File: config.mk
export PLATFORM = ihp-sg13g2
export DESIGN_NAME = fifo_wr_arbiter_flat
export DESIGN_NICKNAME = d
export VERILOG_FILES = /design/src/rtl/fifo_wr_arbiter_pkg.sv /design/src/rtl/fifo_wr_arbiter_if.sv /design/src/rtl/fifo_wr_arbiter_rr_priority_pick.sv /design/src/rtl/fifo_wr_arbiter.sv /design/src/flat_wrapper.sv
export SDC_FILE = /design/constraint.sdc
export NUM_CORES = 1
export LEC_CHECK = 0
export BUFFER_PORTS_ARGS = -buffer_cell sg13g2_buf_2
export CORE_AREA = 18 18 81 84
export CTS_BUF_LIST = sg13g2_buf_16
export DETAILED_ROUTE_END_ITERATION = 7
export DIE_AREA = 0 0 99 102
export GPL_TIMING_DRIVEN = 0
export PLACE_DENSITY = 0.71
export SETUP_SLACK_MARGIN = 0.3
export SLEW_MARGIN = 20
export SYNTH_ARGS = -nofsm -noshare
export SYNTH_HDL_FRONTEND = slang
export SYNTH_HIERARCHICAL = 1
export SYNTH_SLANG_ARGS = --single-unit
File: constraint.sdc
create_clock -name clk -period 3.1 [get_ports clk]
set_clock_uncertainty 0.2 [all_clocks]
set_input_delay 0.31 -clock clk [delete_from_list [all_inputs] [get_ports clk]]
set_output_delay 0.31 -clock clk [all_outputs]
set_load 0.01 [all_outputs]
File: src/rtl/fifo_wr_arbiter_pkg.sv
// fifo_pkg: shared state type and one-hot helper for the FIFO write arbiter
package fifo_pkg;

    typedef enum logic {IDLE, BURST} arb_state_t;

    function automatic logic [31:0] idx_to_onehot(input logic [31:0] idx);
        return 32'd1 << idx;
    endfunction

endpackage

File: src/rtl/fifo_wr_arbiter_if.sv
// fifo_wr_arbiter_if: producer request/data bundle plus the FIFO write-port side
interface fifo_wr_arbiter_if #(
    parameter int NUM_REQ    = 4,
    parameter int DATA_WIDTH = 8
);
    logic [NUM_REQ-1:0]            req;
    logic [NUM_REQ*DATA_WIDTH-1:0] wr_data_in;
    logic                          fifo_full;
    logic [NUM_REQ-1:0]            grant;
    logic [NUM_REQ-1:0]            ack;
    logic                          fifo_wr;
    logic [DATA_WIDTH-1:0]         fifo_w_data;
    logic                          busy;

    modport master (
        output req, wr_data_in, fifo_full,
        input  grant, ack, fifo_wr, fifo_w_data, busy
    );

    modport slave (
        input  req, wr_data_in, fifo_full,
        output grant, ack, fifo_wr, fifo_w_data, busy
    );

endinterface

File: src/rtl/fifo_wr_arbiter_rr_priority_pick.sv
// rr_priority_pick: combinational rotating-priority encoder, first set req at or after start wins
module rr_priority_pick #(
    parameter int NUM_REQ = 4,
    parameter int IW      = NUM_REQ > 1 ? $clog2(NUM_REQ) : 1
) (
    input  logic [NUM_REQ-1:0] req,
    input  logic [IW-1:0]      start,
    output logic               valid,
    output logic [IW-1:0]      idx
);

    // Walk from the farthest offset down so the nearest set bit overwrites last
    always_comb begin
        valid = |req;
        idx   = '0;
        for (int i = NUM_REQ - 1; i >= 0; i--)
            if (req[(int'(start) + i) % NUM_REQ])
                idx = IW'((int'(start) + i) % NUM_REQ);
    end

endmodule

File: src/rtl/fifo_wr_arbiter.sv
// fifo_wr_arbiter: round-robin burst arbiter sharing one FIFO write port among producers
module fifo_wr_arbiter
    import fifo_pkg::*;
#(
    parameter int NUM_REQ    = 4,
    parameter int DATA_WIDTH = 8,
    parameter int MAX_BURST  = 4
) (
    input logic           clk,
    input logic           reset,
    fifo_wr_arbiter_if.slave bus
);

    localparam int IW = NUM_REQ > 1 ? $clog2(NUM_REQ) : 1;
    localparam int CW = $clog2(MAX_BURST + 1);

    arb_state_t        state, state_n;
    logic [IW-1:0]     owner, owner_n;
    logic [IW-1:0]     last_owner, last_owner_n;
    logic [CW-1:0]     burst_cnt, burst_cnt_n;
    logic [IW-1:0]     start;
    logic [IW-1:0]     pick;
    logic              pick_valid;
    logic              in_burst;
    logic              wr;
    logic [NUM_REQ-1:0] owner_oh;

    assign start    = last_owner == IW'(NUM_REQ - 1) ? '0 : IW'(last_owner + 1'b1);
    assign owner_oh = NUM_REQ'(idx_to_onehot(32'(owner)));

    rr_priority_pick #(.NUM_REQ(NUM_REQ)) u_pick (
        .req   (bus.req),
        .start (start),
        .valid (pick_valid),
        .idx   (pick)
    );

    // State register; reset aborts any burst and hands first priority to index 0
    always_ff @(posedge clk or posedge reset) begin
        if (reset) begin
            state      <= IDLE;
            owner      <= '0;
            last_owner <= IW'(NUM_REQ - 1);
            burst_cnt  <= '0;
        end else begin
            state      <= state_n;
            owner      <= owner_n;
            last_owner <= last_owner_n;
            burst_cnt  <= burst_cnt_n;
        end
    end

    // Arbitrate in IDLE; in BURST count writes and end on the last word or a dropped request
    always_comb begin
        state_n      = state;
        owner_n      = owner;
        last_owner_n = last_owner;
        burst_cnt_n  = burst_cnt;
        in_burst     = state == BURST;
        wr           = in_burst && bus.req[owner] && !bus.fifo_full;
        if (!in_burst) begin
            if (pick_valid) begin
                state_n     = BURST;
                owner_n     = pick;
                burst_cnt_n = '0;
            end
        end else begin
            if (wr)
                burst_cnt_n = burst_cnt + 1'b1;
            if ((wr && burst_cnt == CW'(MAX_BURST - 1)) || !bus.req[owner]) begin
                state_n      = IDLE;
                last_owner_n = owner;
                burst_cnt_n  = '0;
            end
        end
    end

    // Output decode: everything is zero outside a burst
    always_comb begin
        bus.busy        = in_burst;
        bus.grant       = in_burst ? owner_oh : '0;
        bus.fifo_wr     = wr;
        bus.ack         = wr ? owner_oh : '0;
        bus.fifo_w_data = in_burst ? bus.wr_data_in[int'(owner) * DATA_WIDTH +: DATA_WIDTH] : '0;
    end

endmodule

File: src/flat_wrapper.sv
// flat-port wrapper written by rule: the top's interface ports become plain ports
module fifo_wr_arbiter_flat import fifo_pkg::*;
#(
    parameter int NUM_REQ    = 4,
    parameter int DATA_WIDTH = 8,
    parameter int MAX_BURST  = 4
)
  (clk, reset, bus_req, bus_wr_data_in, bus_fifo_full, bus_grant, bus_ack, bus_fifo_wr, bus_fifo_w_data, bus_busy);
  fifo_wr_arbiter_if #(.NUM_REQ(NUM_REQ), .DATA_WIDTH(DATA_WIDTH)) bus_i ();
  input logic clk;
  input logic reset;
  input wire logic [$bits(bus_i.req)-1:0] bus_req;
  input wire logic [$bits(bus_i.wr_data_in)-1:0] bus_wr_data_in;
  input wire logic [$bits(bus_i.fifo_full)-1:0] bus_fifo_full;
  output wire logic [$bits(bus_i.grant)-1:0] bus_grant;
  output wire logic [$bits(bus_i.ack)-1:0] bus_ack;
  output wire logic [$bits(bus_i.fifo_wr)-1:0] bus_fifo_wr;
  output wire logic [$bits(bus_i.fifo_w_data)-1:0] bus_fifo_w_data;
  output wire logic [$bits(bus_i.busy)-1:0] bus_busy;
  assign bus_i.req = bus_req;
  assign bus_i.wr_data_in = bus_wr_data_in;
  assign bus_i.fifo_full = bus_fifo_full;
  assign bus_grant = bus_i.grant;
  assign bus_ack = bus_i.ack;
  assign bus_fifo_wr = bus_i.fifo_wr;
  assign bus_fifo_w_data = bus_i.fifo_w_data;
  assign bus_busy = bus_i.busy;
  fifo_wr_arbiter #(.NUM_REQ(NUM_REQ), .DATA_WIDTH(DATA_WIDTH), .MAX_BURST(MAX_BURST)) u_core (.clk(clk), .reset(reset), .bus(bus_i));
endmodule
**After elaboration in Yosys (flattened, before gate mapping)**

Index checks and enable logic that the tools add are counted.
W data, S select, Z words.

- Bits in registers: 8
- Input bits: 39
- Output and inout bits: 18
- Word-level logic and storage cells: 65

- Add/subtract/negate cells: 5
- Magnitude comparators: 5
- Equal/unequal tests: 3
- Shifts and indexed selects: 2
- Multiplexer cells: 28
- Bitwise gates (word level): 4
- Reductions and logical operators: 14

Operators with widths:

| cell | number |
|---|---|
| $shiftx A32 B6 Y8 | 1 |
| $lt A3 B4 Y1 const B | 3 |
| $mux W3 | 4 |
| $mux W1 | 11 |
| $bmux W1 S2 | 5 |
| $mux W2 | 5 |
| $mux W4 | 2 |
| $mux W8 | 1 |
| $lt A2 B3 Y1 const B | 2 |
| $reduce_and A2 Y1 | 3 |
| $reduce_or A2 Y1 | 3 |
| $add A2 B1 Y2 const B | 2 |
| $add A2 B2 Y2 const B | 2 |
| $reduce_or A4 Y1 | 1 |
| $shl A1 B2 Y4 const A | 1 |
| $add A3 B1 Y3 const B | 1 |
| $and A1 B1 Y1 const A | 3 |
| $eq A3 B2 Y1 const B | 1 |
| $logic_and A1 B1 Y1 | 3 |
| $ne A3 B3 Y1 const B | 1 |
| $eq A2 B2 Y1 const B | 1 |
| $logic_not A1 Y1 | 2 |
| $reduce_bool A2 Y1 | 1 |
| $logic_or A1 B1 Y1 | 1 |
| $not A1 Y1 | 1 |

**Depth between registers and ports, before layout**

Gate-level depths: netlist of the first run.

- Word-level depth: 12
- Mapped depth: 6
- Depth with buffers taken out: 6

**Hierarchy**

Netlist of the first run, hierarchy kept.

Modules (own cells, without submodules):

| module | times used | cells each | area an instance (um^2) | seq. area each (um^2) |
|---|---|---|---|---|
| fifo_wr_arbiter | 1 | 77 | 1304.5 | 391.9 |
| rr_priority_pick | 1 | 14 | 132.5 | 0.0 |

**Worst setup path after synthesis of the first run**

No wires, ideal clock.

- Path kind: register to output
- From: register u_core.owner[0]
- To: output bus_fifo_w_data[0]
- Data arrival time: 0.769 ns
- Required time: 2.590 ns
- Slack: 1.821 ns
- Stages on the path, launching flop included: 4
- Path buffers: 1
- Cells stage by stage: dfrbpq_1 -> buf_2 -> mux4_1 -> and2_1

- Word-level cells in the longest chain between the ends: 2

RTL lines:

| what | line | text |
|---|---|---|
| start, declared | fifo_wr_arbiter.sv:18 | `logic [IW-1:0] owner, owner_n;` |
| start signal, assigned | fifo_wr_arbiter.sv:47 | `owner <= owner_n;` |
| $shiftx A32 B6 Y8 | fifo_wr_arbiter.sv:84 | `bus.fifo_w_data = in_burst ? bus.wr_data_in[int'(owner) * DATA_WIDTH +: DATA_WIDTH] : '0;` |
| $mux W8 | fifo_wr_arbiter.sv:84 |  |
| end, declared | flat_wrapper.sv:18 | `output wire logic [$bits(bus_i.fifo_w_data)-1:0] bus_fifo_w_data;` |

No other way between the ends.

**Worst setup path in the final report of the first run**

- From: register u_core.owner[0]
- To: output bus_fifo_w_data[6]

Same word-level chain as after synthesis.

==> results of run 1 <==
layout make-up:
cell class              count  area [µm²]  share of cell area (%)
repair buffers             59         530                    25.2
inverters                   8        43.5                    2.07
plain buffers               4        47.2                    2.24
flip-flops and latches      8         392                    18.6
multi-input cells          71         954                    45.4
clock buffers               3         136                    6.47
cell usage in the layout (no fill, tap or decap):
cell	n
sg13g2_buf_2	57
sg13g2_and2_1	10
sg13g2_inv_1	8
sg13g2_nor2_1	8
sg13g2_mux4_1	8
sg13g2_dfrbpq_1	8
sg13g2_o21ai_1	7
sg13g2_nand2_1	6
sg13g2_mux2_1	5
sg13g2_nor2b_1	5
sg13g2_a21oi_1	5
sg13g2_buf_1	5
sg13g2_buf_16	3
sg13g2_a21o_1	3
sg13g2_and4_1	3
sg13g2_a221oi_1	2
sg13g2_nand2b_1	2
sg13g2_buf_8	1
sg13g2_a22oi_1	1
sg13g2_or2_1	1
sg13g2_nor4_1	1
sg13g2_nor3_1	1
sg13g2_xor2_1	1
sg13g2_and3_1	1
sg13g2_or4_2	1
path summary, 6_finish.rpt:
check,startpoint,to,slack [ns]
max,u_core/owner[0],bus_fifo_w_data[6],1.35
min,u_core/burst_cnt[2],u_core/burst_cnt[2],0.07
max reg2reg,u_core/bus.busy,u_core/burst_cnt[1],1.82
min reg2reg,u_core/burst_cnt[2],u_core/burst_cnt[2],0.07
max in group asynchronous,reset,u_core/owner[0],2.30
min in group asynchronous,reset,u_core/burst_cnt[0],0.37
registers in the layout, indices dropped and copies added, names as in the netlist:
name               flops
u_core/burst_cnt       3
u_core/owner           2
u_core/bus.busy        1
u_core/last_owner      2
metrics by stage:
step                worst slack, ns  hold slack, ns  std cells  area [µm²]
finish                         1.35          0.0719        153        2100
global route                   1.28          0.0842        153        2100
CTS                            1.34          0.0754        153        2100
detailed placement             1.48          0.0682        150        1970
global placement               1.66          0.0716        147        1950
floorplan                      1.82          0.0552         91        1440
critical path, stage by stage (launching register included):
cell and delay, ns:
sg13g2_dfrbpq_1 0.24, sg13g2_buf_2 0.14, sg13g2_buf_1 0.27, sg13g2_mux4_1 0.30
sg13g2_and2_1 0.08, sg13g2_buf_2 0.08
layer usage:
layer	global-route usage [%]	part of all wire, %	vias up
Metal5	0	0	-
Metal1	-	-	470
Metal2	15.0	56	378
Metal3	8.55	44	4
Metal4	0	0.32	0
cell families after synthesis:
logic type	count (synthesis)	share of synthesized area (%)
buffers and inverters	12	6.31
multiplexers	13	27.5
XOR/XNOR	1	1.01
AND/OR/NAND/NOR	39	24.9
AO/OA/AOI/OAI	18	13.0
flip-flops	8	27.3
power by group:
group	switching [W]	internal (W)
sequential	0.0000275	0.000195
combinational	0.000205	0.000257
clock	0.0000350	0.000140
==> impl_metrics.yaml, run 1 <==
route:
  wl_metal2_mm: 2.27
  via_count: 852
  drt_wl_total_mm: 4.04
  vias_per_cell: 5.57
  drt_drc_violations_left: 0
  drt-pass1-iter-count: 4
  detailroute.wirelength.metal4_um: 13
  route.antenna.remaining_nets: 0
  routedWlPerCell_um: 26.4
  dr.first_iter.drc_count: 57
  sum_of_metal3_wire_segment_lengths_after_detailed_routing_mm: 1.76
floorplanning:
  initial_utilization_pct: 35.8
  pin_count: 57
  die_area_mm2: 0.0101
  fp-row-count: 17
  fp.dieW_um: 99
  floorplan.core_area_mm2: 0.00401
  fp.dieH_um: 102
  tap_cells: 0
sta:
  period_needed_ns: 1.75
  rsz_0062_raised_after_global_routing: "no"
  worst_slew_margin_rel_pct: 88.0
  fmaxAchievable_ghz: 0.572
  tightestPinTransition_ns: 0.300
  final_min_period_over_clock_period_pct: 56.4
  report.final.slew_viol_count: 0
  hold_viol: 0
  fanout_violations: 0
  setup_total_negative_slack_ns: 0
  final-setup-viol-count: 0
critical_path:
  worstPathMaxFanout: 8
  depth_of_the_most_critical_reg_to_reg_path: 4
  wp_data_required_ns: 2.59
  critical_path_class: "reg -> out"
  worst_ep_arrival_ns: 1.24
  setup.worst_path.end_class: "primary output"
  cp-start-kind: "flop"
yosys:
  synth.yosys.seq_area_share_pct: 27.3
  synthFlopType: "sg13g2_dfrbpq_1"
  post_synth_instance_area_mm2: 0.00144
  postSynthCellCount: 91
  number_of_warnings_issued_by_yosys: 5
  synth_largest_area_cell: "sg13g2_dfrbpq_1"
  post_synthesis_sequential_element_count: 8
  ys_top_cells_by_count: "sg13g2_and2_1 (10), sg13g2_dfrbpq_1 (8), sg13g2_inv_1 (8), sg13g2_mux4_1 (8), sg13g2_nor2_1 (8)"
  cell_with_the_most_instances_after_synthesis: "sg13g2_and2_1"
  netlist_top_cells_area: "sg13g2_dfrbpq_1 (27%), sg13g2_mux4_1 (21%), sg13g2_and2_1 (6.3%), sg13g2_mux2_1 (6.3%), sg13g2_o21ai_1 (4.4%)"
  postSynthNetCount: 130
  post_synth_num_cell_types: 24
  netlist.area_leader.share_pct: 27.3
  synth.avg_cell_area_um2: 15.8
cts:
  cts_made_buffers: 3
  htree_levels: 1
  worstSkewPairLatency_ns: 0.12
  cts_tree: "done"
  number_of_buffers_inserted_by_hold_repair_at_cts: 0
  cts.reportedPaths.clkPinSlew_ns: 0.02
  cts_setup_buffers: 0
  cts_repair_resize_count: 0
  cts_max_path_buffers: 2
  cts.sink_count: 8
  clock-root-buffer: "sg13g2_buf_16"
power:
  total_power_w: 0.000860
  p_leak_nw: 134
  power.density_cell_area_mw_per_mm2: 409
  peak_supply_drop_mv: 6.34
grt:
  grt_pass1_wl_mm: 6.21
  globalRouteOverflowTotal: 0
  initial_antenna_violation_count: 0
  grt_start_max_net_pins: 9
  grt_use_total_pct: 5.74
  grt_pass1_vias: 901
place:
  hpwl_mm: 3.53
  port_buffers: 56
  gpl.final_weighted_congestion: 0.609
layout:
  final_layout_size_suffix_gt1_share_pct: 40.5
  fin_nets: 194
  syn_to_final_growth_pct: 46.3
  fill_cells: 236
  antennaDiodeCount: 0
  utilization_pct: 52.4
run:
  maxCapViolations: 0
min_path:
  worst_hold_path_type: "reg -> reg"
  number_of_instances_on_the_worst_hold_path: 1
run_status:
  status: "finished, final reports clean"
(Power assumes the default switching activity.)
==> run 2: changes to the inputs <==
--- a/config.mk
+++ b/config.mk
@@ -5,13 +5,14 @@
 export SDC_FILE = /design/constraint.sdc
 export NUM_CORES = 1
 export LEC_CHECK = 0
+export ABC_AREA = 1
 export BUFFER_PORTS_ARGS = -buffer_cell sg13g2_buf_2
-export CORE_AREA = 18 18 81 84
+export CORE_AREA = 18 18 84 87
 export CTS_BUF_LIST = sg13g2_buf_16
 export DETAILED_ROUTE_END_ITERATION = 7
-export DIE_AREA = 0 0 99 102
+export DIE_AREA = 0 0 102 105
 export GPL_TIMING_DRIVEN = 0
-export PLACE_DENSITY = 0.71
+export PLACE_DENSITY = 0.79
 export SETUP_SLACK_MARGIN = 0.3
 export SLEW_MARGIN = 20
 export SYNTH_ARGS = -nofsm -noshare
==> constraint.sdc (replaced) <==
create_clock -name clk -period 1.6 [get_ports clk]
set_clock_uncertainty 0.2 [all_clocks]
set_input_delay 0.16 -clock clk [delete_from_list [all_inputs] [get_ports clk]]
set_output_delay 0.16 -clock clk [all_outputs]
set_load 0.01 [all_outputs]
==> impl_metrics.yaml, run 2 <==
run_status:
  status: "finished, final reports clean"
sta:
  final_min_period_over_clock_period_pct: 84.9
  postLayoutSetupSlackWorst_ns: 0.241
  worst_slew_margin_rel_pct: 91.5
  fmaxAchievable_ghz: 0.736
  setup_total_negative_slack_ns: 0
  fanout_violations: 0
  report.final.slew_viol_count: 0
  tightestPinTransition_ns: 0.212
  rsz_0062_raised_after_global_routing: "yes"
  final-setup-viol-count: 0
  hold_viol: 0
  hold-worst-slack_ns: 0.0941
  period_needed_ns: 1.36
min_path:
  worst_hold_path_type: "reg -> reg"
  number_of_instances_on_the_worst_hold_path: 2
layout:
  sequential_cell_area_um2: 396
  final_common_cell: "sg13g2_buf_2"
  utilization_pct: 62.9
  layout_common_cells: "sg13g2_buf_2 (59), sg13g2_nand2_1 (28), sg13g2_inv_1 (23), sg13g2_nand2_2 (23), sg13g2_nor2_1 (17)"
  fin_nets: 286
  layout.cell_area.non_filler_mm2: 0.00281
  final_layout_size_suffix_gt1_share_pct: 46.7
  largest_register_ffs: 3
  syn_to_final_growth_pct: 54.1
  largestRegisters: "u_core/burst_cnt x3, u_core/last_owner x2, u_core/owner x2"
  multi_input_area_mm2: 0.00121
  fill_cells: 250
  top_register: "u_core/burst_cnt"
  antennaDiodeCount: 0
cts:
  cts_tree: "done"
  worstSkewPairLatency_ns: 0.12
  clock-root-buffer: "sg13g2_buf_16"
  cts.reportedPaths.clkPinSlew_ns: 0.02
  cts.sink_count: 8
  number_of_buffers_inserted_by_hold_repair_at_cts: 0
  cts_made_buffers: 3
  cts_max_path_buffers: 2
  htree_levels: 1
route:
  wl_metal2_mm: 2.98
  drt_wl_total_mm: 4.82
  vias_per_cell: 5.06
  top_layer_used: "Metal4"
  detailroute.wirelength.metal4_um: 121
  via_count: 1245
  dr.first_iter.drc_count: 67
  drt_drc_violations_left: 0
  route.antenna.remaining_nets: 0
  sum_of_metal3_wire_segment_lengths_after_detailed_routing_mm: 1.71
  routedWlPerCell_um: 19.6
  drt-pass1-iter-count: 4
yosys:
  postSynthNetCount: 205
  post_synth_num_cell_types: 23
  synth.yosys.seq_area_share_pct: 21.5
  ys_top_cells_by_count: "sg13g2_nand2_1 (35), sg13g2_inv_1 (24), sg13g2_nor2_1 (22), sg13g2_nand2_2 (16), sg13g2_o21ai_1 (11)"
  netlist.area_leader.share_pct: 21.5
  post_synthesis_sequential_element_count: 8
  netlist_top_cells_area: "sg13g2_dfrbpq_1 (21%), sg13g2_nand2_1 (14%), sg13g2_nand2_2 (9.5%), sg13g2_nor2_1 (8.7%), sg13g2_inv_1 (7.2%)"
  post_synth_instance_area_mm2: 0.00183
  number_of_warnings_issued_by_yosys: 5
  synth_largest_area_cell: "sg13g2_dfrbpq_1"
  postSynthCellCount: 166
  synthFlopType: "sg13g2_dfrbpq_1"
  cell_with_the_most_instances_after_synthesis: "sg13g2_nand2_1"
  synth.avg_cell_area_um2: 11.0
power:
  share_comb_of_total_power_pct: 66.3
  portion_of_total_power_attributed_to_the_clock_network_pct: 14.6
  power.density_cell_area_mw_per_mm2: 834
  p_leak_nw: 128
  power_frac_seq_pct: 19.1
  p_switching_w: 0.000930
  p_int_w: 0.00142
  switching_share_pct: 39.6
  peak_supply_drop_mv: 11.5
grt:
  grt_use_total_pct: 5.84
  grt_pass1_vias: 1213
  globalRouteOverflowTotal: 0
  grt_pass1_wl_mm: 7.14
  grt_start_max_net_pins: 9
  initial_antenna_violation_count: 0
critical_path:
  critical_path_class: "reg -> out"
  wp_data_required_ns: 1.24
  cp-start-kind: "flop"
  worst_ep_arrival_ns: 1.00
  slowest_delay_ns: 0.17
  cpMostUsedCell: "sg13g2_nor2_2"
  critical-path-top-delay-family: "simple AND/OR/NAND/NOR gates"
  critical_path.slowest_cell: "sg13g2_dfrbpq_1"
  count_of_cell_instances_traversed_by_the_critical_path: 10
  setup.worst_path.end_class: "primary output"
  cell_by_cell_trace_of_the_critical_path: "buf_8 -> nor2_2 -> buf_8 -> nand2_2 -> nand2_2 -> nor2_2 -> nor3_2 -> inv_2 -> nor2_2 -> buf_2"
  worstPathMaxFanout: 7
  depth_of_the_most_critical_reg_to_reg_path: 10
  cp.buffers_inverters: 4
place:
  gpl.final_weighted_congestion: 0.537
  hpwl_mm: 3.84
  dpl_cell_area_mm2: 0.00237
  port_buffers: 56
  pre_cts_slack_ns: 0.169
floorplanning:
  fp-row-count: 18
  fp.dieW_um: 102
  tap_cells: 0
  die_area_mm2: 0.0107
  fp.dieH_um: 105
  initial_utilization_pct: 40.8
  pin_count: 57
  floorplan.core_area_mm2: 0.00447
run:
  maxCapViolations: 0
-- run 2: cell types whose count changed after synthesis, sizes merged, moves of 2 or more --
cell	change
and4	-3
and2	-10
nor3	+4
mux2	-5
nor2	+19
inv	+20
mux4	-8
o21ai	+4
a21o	-3
nand2	+45
nand4	+2
xnor2	+3
a221oi	+6
nand3	+5
-- run 2: cells by family after synthesis --
logic type / after synthesis / share of synthesized area [%]
AO/OA/AOI/OAI: 25 / 14.8
flip-flops: 8 / 21.5
buffers and inverters: 32 / 14.8
XOR/XNOR: 5 / 3.98
AND/OR/NAND/NOR: 96 / 44.9
-- run 2: stage by stage --
stage / power (W) / cells
3_5_place_dp: 0.00172 / 227
4_1_cts: 0.00216 / 240
6_report: 0.00235 / 246
3_3_place_gp: 0.00167 / 222
2_1_floorplan: 0.00135 / 166
5_1_grt: 0.00252 / 246
-- run 2: worst paths after layout --
| kind | from | end | slack [ns] |
|---|---|---|---|
| max in group asynchronous | reset | u_core/last_owner[0] | 0.96 |
| min | u_core/burst_cnt[2] | u_core/burst_cnt[2] | 0.09 |
| max | u_core/owner[0] | bus_ack[3] | 0.24 |
| min in group asynchronous | reset | u_core/bus.busy | 0.22 |
| max reg2reg | u_core/last_owner[0] | u_core/owner[0] | 0.29 |
| min reg2reg | u_core/burst_cnt[2] | u_core/burst_cnt[2] | 0.09 |
-- run 2: metal layers --
metal,vias up,global-route usage [%]
Metal5,-,0
Metal4,0,0
Metal3,30,7.62
Metal2,521,17.3
Metal1,694,-
-- run 2: cell type report --
type                            count  area share, %
Clock inverter                      1          0.194
Buffer                              4           3.55
Multi-Input combinational cell    126           43.1
Sequential cell                     8           14.1
Clock buffer                        3           4.84
Timing Repair Buffer               76           27.8
Inverter                           28           6.45
-- run 2: worst register-to-register path: stages (launching register included) --
cell,delay (ns)
sg13g2_dfrbpq_2,0.21
sg13g2_xor2_1,0.20
sg13g2_xor2_1,0.18
sg13g2_nor2_2,0.07
sg13g2_nor2_2,0.06
sg13g2_nand2_2,0.06
sg13g2_nand2_2,0.04
sg13g2_nand2_2,0.04
sg13g2_nand2_2,0.03
sg13g2_nor2_1,0.04
sg13g2_a21oi_1,0.06
-- run 2: what timing repair did --
item	in CTS	in global routing
endpoints found under the setup margin	18	19
setup buffers	9	6
resized for setup	16	21
pin swaps	4	12
-- run 2: power by group through the flow --
stage,Clock [W],Sequential (W),Combinational [W]
6_report,0.000342,0.000449,0.00156
2_1_floorplan,0,0.000441,0.000908
3_5_place_dp,0,0.000447,0.00127
3_3_place_gp,0,0.000448,0.00122
5_1_grt,0.000351,0.000458,0.00171
4_1_cts,0.000344,0.000449,0.00137
==> run 3: changes to the inputs <==
--- a/config.mk
+++ b/config.mk
@@ -7,12 +7,12 @@
 export LEC_CHECK = 0
 export ABC_AREA = 1
 export BUFFER_PORTS_ARGS = -buffer_cell sg13g2_buf_2
-export CORE_AREA = 18 18 84 87
+export CORE_AREA = 18 18 83 86
 export CTS_BUF_LIST = sg13g2_buf_16
 export DETAILED_ROUTE_END_ITERATION = 7
-export DIE_AREA = 0 0 102 105
+export DIE_AREA = 0 0 101 104
 export GPL_TIMING_DRIVEN = 0
-export PLACE_DENSITY = 0.79
+export PLACE_DENSITY = 0.78
 export SETUP_SLACK_MARGIN = 0.3
 export SLEW_MARGIN = 20
 export SYNTH_ARGS = -nofsm -noshare
==> constraint.sdc (replaced) <==
create_clock -name clk -period 1.33 [get_ports clk]
set_clock_uncertainty 0.2 [all_clocks]
set_input_delay 0.133 -clock clk [delete_from_list [all_inputs] [get_ports clk]]
set_output_delay 0.133 -clock clk [all_outputs]
set_load 0.01 [all_outputs]
==> impl_metrics.yaml, run 3 (synthesis results as in run 2) <==
route:
  drt-pass1-iter-count: 7
  drt_drc_violations_left: 0
  drt_wl_total_mm: 5.54
  routedWlPerCell_um: 21.5
  via_count: 1357
  dr.first_iter.drc_count: 84
  route.antenna.remaining_nets: 0
  vias_per_cell: 5.26
floorplanning:
  tap_cells: 0
  fp.dieH_um: 104
  initial_utilization_pct: 44.2
  floorplan.core_area_mm2: 0.00413
  fp.dieW_um: 101
  die_area_mm2: 0.0105
  fp-row-count: 17
  pin_count: 57
layout:
  antennaDiodeCount: 0
  utilization_pct: 74.9
  layout.cell_area.non_filler_mm2: 0.00310
  final_layout_size_suffix_gt1_share_pct: 58.5
  largest_register_ffs: 3
  layout_common_cells: "sg13g2_buf_2 (64), sg13g2_nand2_2 (29), sg13g2_nand2_1 (22)"
  fin_nets: 298
  syn_to_final_growth_pct: 69.6
  final_common_cell: "sg13g2_buf_2"
  largestRegisters: "u_core/burst_cnt x3, u_core/last_owner x2, u_core/owner x2"
  top_register: "u_core/burst_cnt"
  final_standard_cell_count_with_taps_included_and_fillers_excluded: 258
sta:
  period_needed_ns: 1.33
  setup_total_negative_slack_ns: 0
  fanout_violations: 0
  report.final.slew_viol_count: 0
  worst_slew_margin_rel_pct: 91.2
  rsz_0062_raised_after_global_routing: "yes"
  tightestPinTransition_ns: 0.221
  final-setup-viol-count: 0
  final_min_period_over_clock_period_pct: 100
  hold-worst-slack_ns: 0.104
  hold_viol: 0
  fmaxAchievable_ghz: 0.752
critical_path:
  wp_data_required_ns: 1.00
  critical_path_class: "reg -> out"
  worst_ep_arrival_ns: 1.00
  setup.worst_path.end_class: "primary output"
  worstPathMaxFanout: 6
  cp-start-kind: "flop"
cts:
  worstSkewPairLatency_ns: 0.12
  cts_max_path_buffers: 2
  number_of_buffers_inserted_by_hold_repair_at_cts: 0
  clock-root-buffer: "sg13g2_buf_16"
  cts.sink_count: 8
  cts.reportedPaths.clkPinSlew_ns: 0.02
  htree_levels: 1
  cts_made_buffers: 3
  cts_tree: "done"
power:
  peak_supply_drop_mv: 12.5
  p_leak_nw: 97.5
  power.density_cell_area_mw_per_mm2: 1050
grt:
  grt_pass1_vias: 1327
  initial_antenna_violation_count: 0
  gr-usage-metal4_pct: 0.142
  groute.layer.metal2.usage_pct: 21.1
  grt-busiest-layer: "Metal2"
  globalRouteOverflowTotal: 0
  grt_use_total_pct: 7.01
  grt_pass1_wl_mm: 8.48
  grt_start_max_net_pins: 9
  global_routing_metal3_resource_utilization_pct: 8.78
place:
  port_buffers: 56
  gpl.final_weighted_congestion: 0.567
  dpl_cell_area_mm2: 0.00239
  hpwl_mm: 4.05
  placed_insts: 227
run_status:
  status: "finished, final reports clean"
min_path:
  worst_hold_path_type: "reg -> reg"
run:
  maxCapViolations: 0
==> run 3: cell type report <==
cell class | count | area (µm²)
plain buffers | 4 | 116
clock buffers | 3 | 136
clock inverters | 1 | 5.44
fillers | 190 | 1040
inverters | 28 | 201
multi-input cells | 126 | 1300
flip-flops and latches | 8 | 399
repair buffers | 88 | 934
==> run 3: worst paths after layout <==
kind	from	endpoint	slack (ns)	cells past startpoint
worst max-delay path	u_core/owner[0]	bus_ack[3]	0.00003	10
worst min-delay path	u_core/last_owner[1]	u_core/last_owner[1]	0.10	2
worst max register to register	u_core/last_owner[0]	u_core/owner[0]	0.04	11
worst min register to register	u_core/last_owner[1]	u_core/last_owner[1]	0.10	2
max in group asynchronous	reset	u_core/owner[0]	0.71	2
min in group asynchronous	reset	u_core/bus.busy	0.20	2
==> run 3: layer usage <==
layer   share of wire (%)  wire, µm
Metal3                 35      1940
Metal2                 61      3400
Metal4                3.6       200
Metal5                  0         0
==> run 3: worst max-delay path, cell delays in order (launching register included) <==
cell             delay [ns]
sg13g2_dfrbpq_2        0.18
sg13g2_buf_8           0.08
sg13g2_nor2_2          0.08
sg13g2_buf_8           0.10
sg13g2_nand2_2         0.05
sg13g2_nand2_2         0.04
sg13g2_nor2_2          0.04
sg13g2_nor3_2          0.09
sg13g2_inv_2           0.08
sg13g2_nor2_2          0.05
sg13g2_buf_2           0.09
==> run 3: timing repair <==
action                                  in CTS  in global routing
pin swaps                                   21                 19
resized for setup                           54                 18
setup buffers                               23                  4
endpoints found under the setup margin      24                 25
==> run 3: where the power goes <==
part | internal (W) | switching (W) | total [W]
Combinational | 0.00113 | 0.00115 | 0.00229
Sequential | 0.000486 | 0.0000631 | 0.000550
Clock | 0.000330 | 0.0000840 | 0.000414
Total | 0.00195 | 0.00130 | 0.00325
==> run 3: per-stage QoR <==
stage	total power (W)	setup WS (ns)
2_1_floorplan	0.00164	0.0448
3_3_place_gp	0.00203	-0.0754
3_5_place_dp	0.00209	-0.106
4_1_cts	0.00303	0.0167
5_1_grt	0.00347	-0.0618
6_report	0.00325	0.0000301
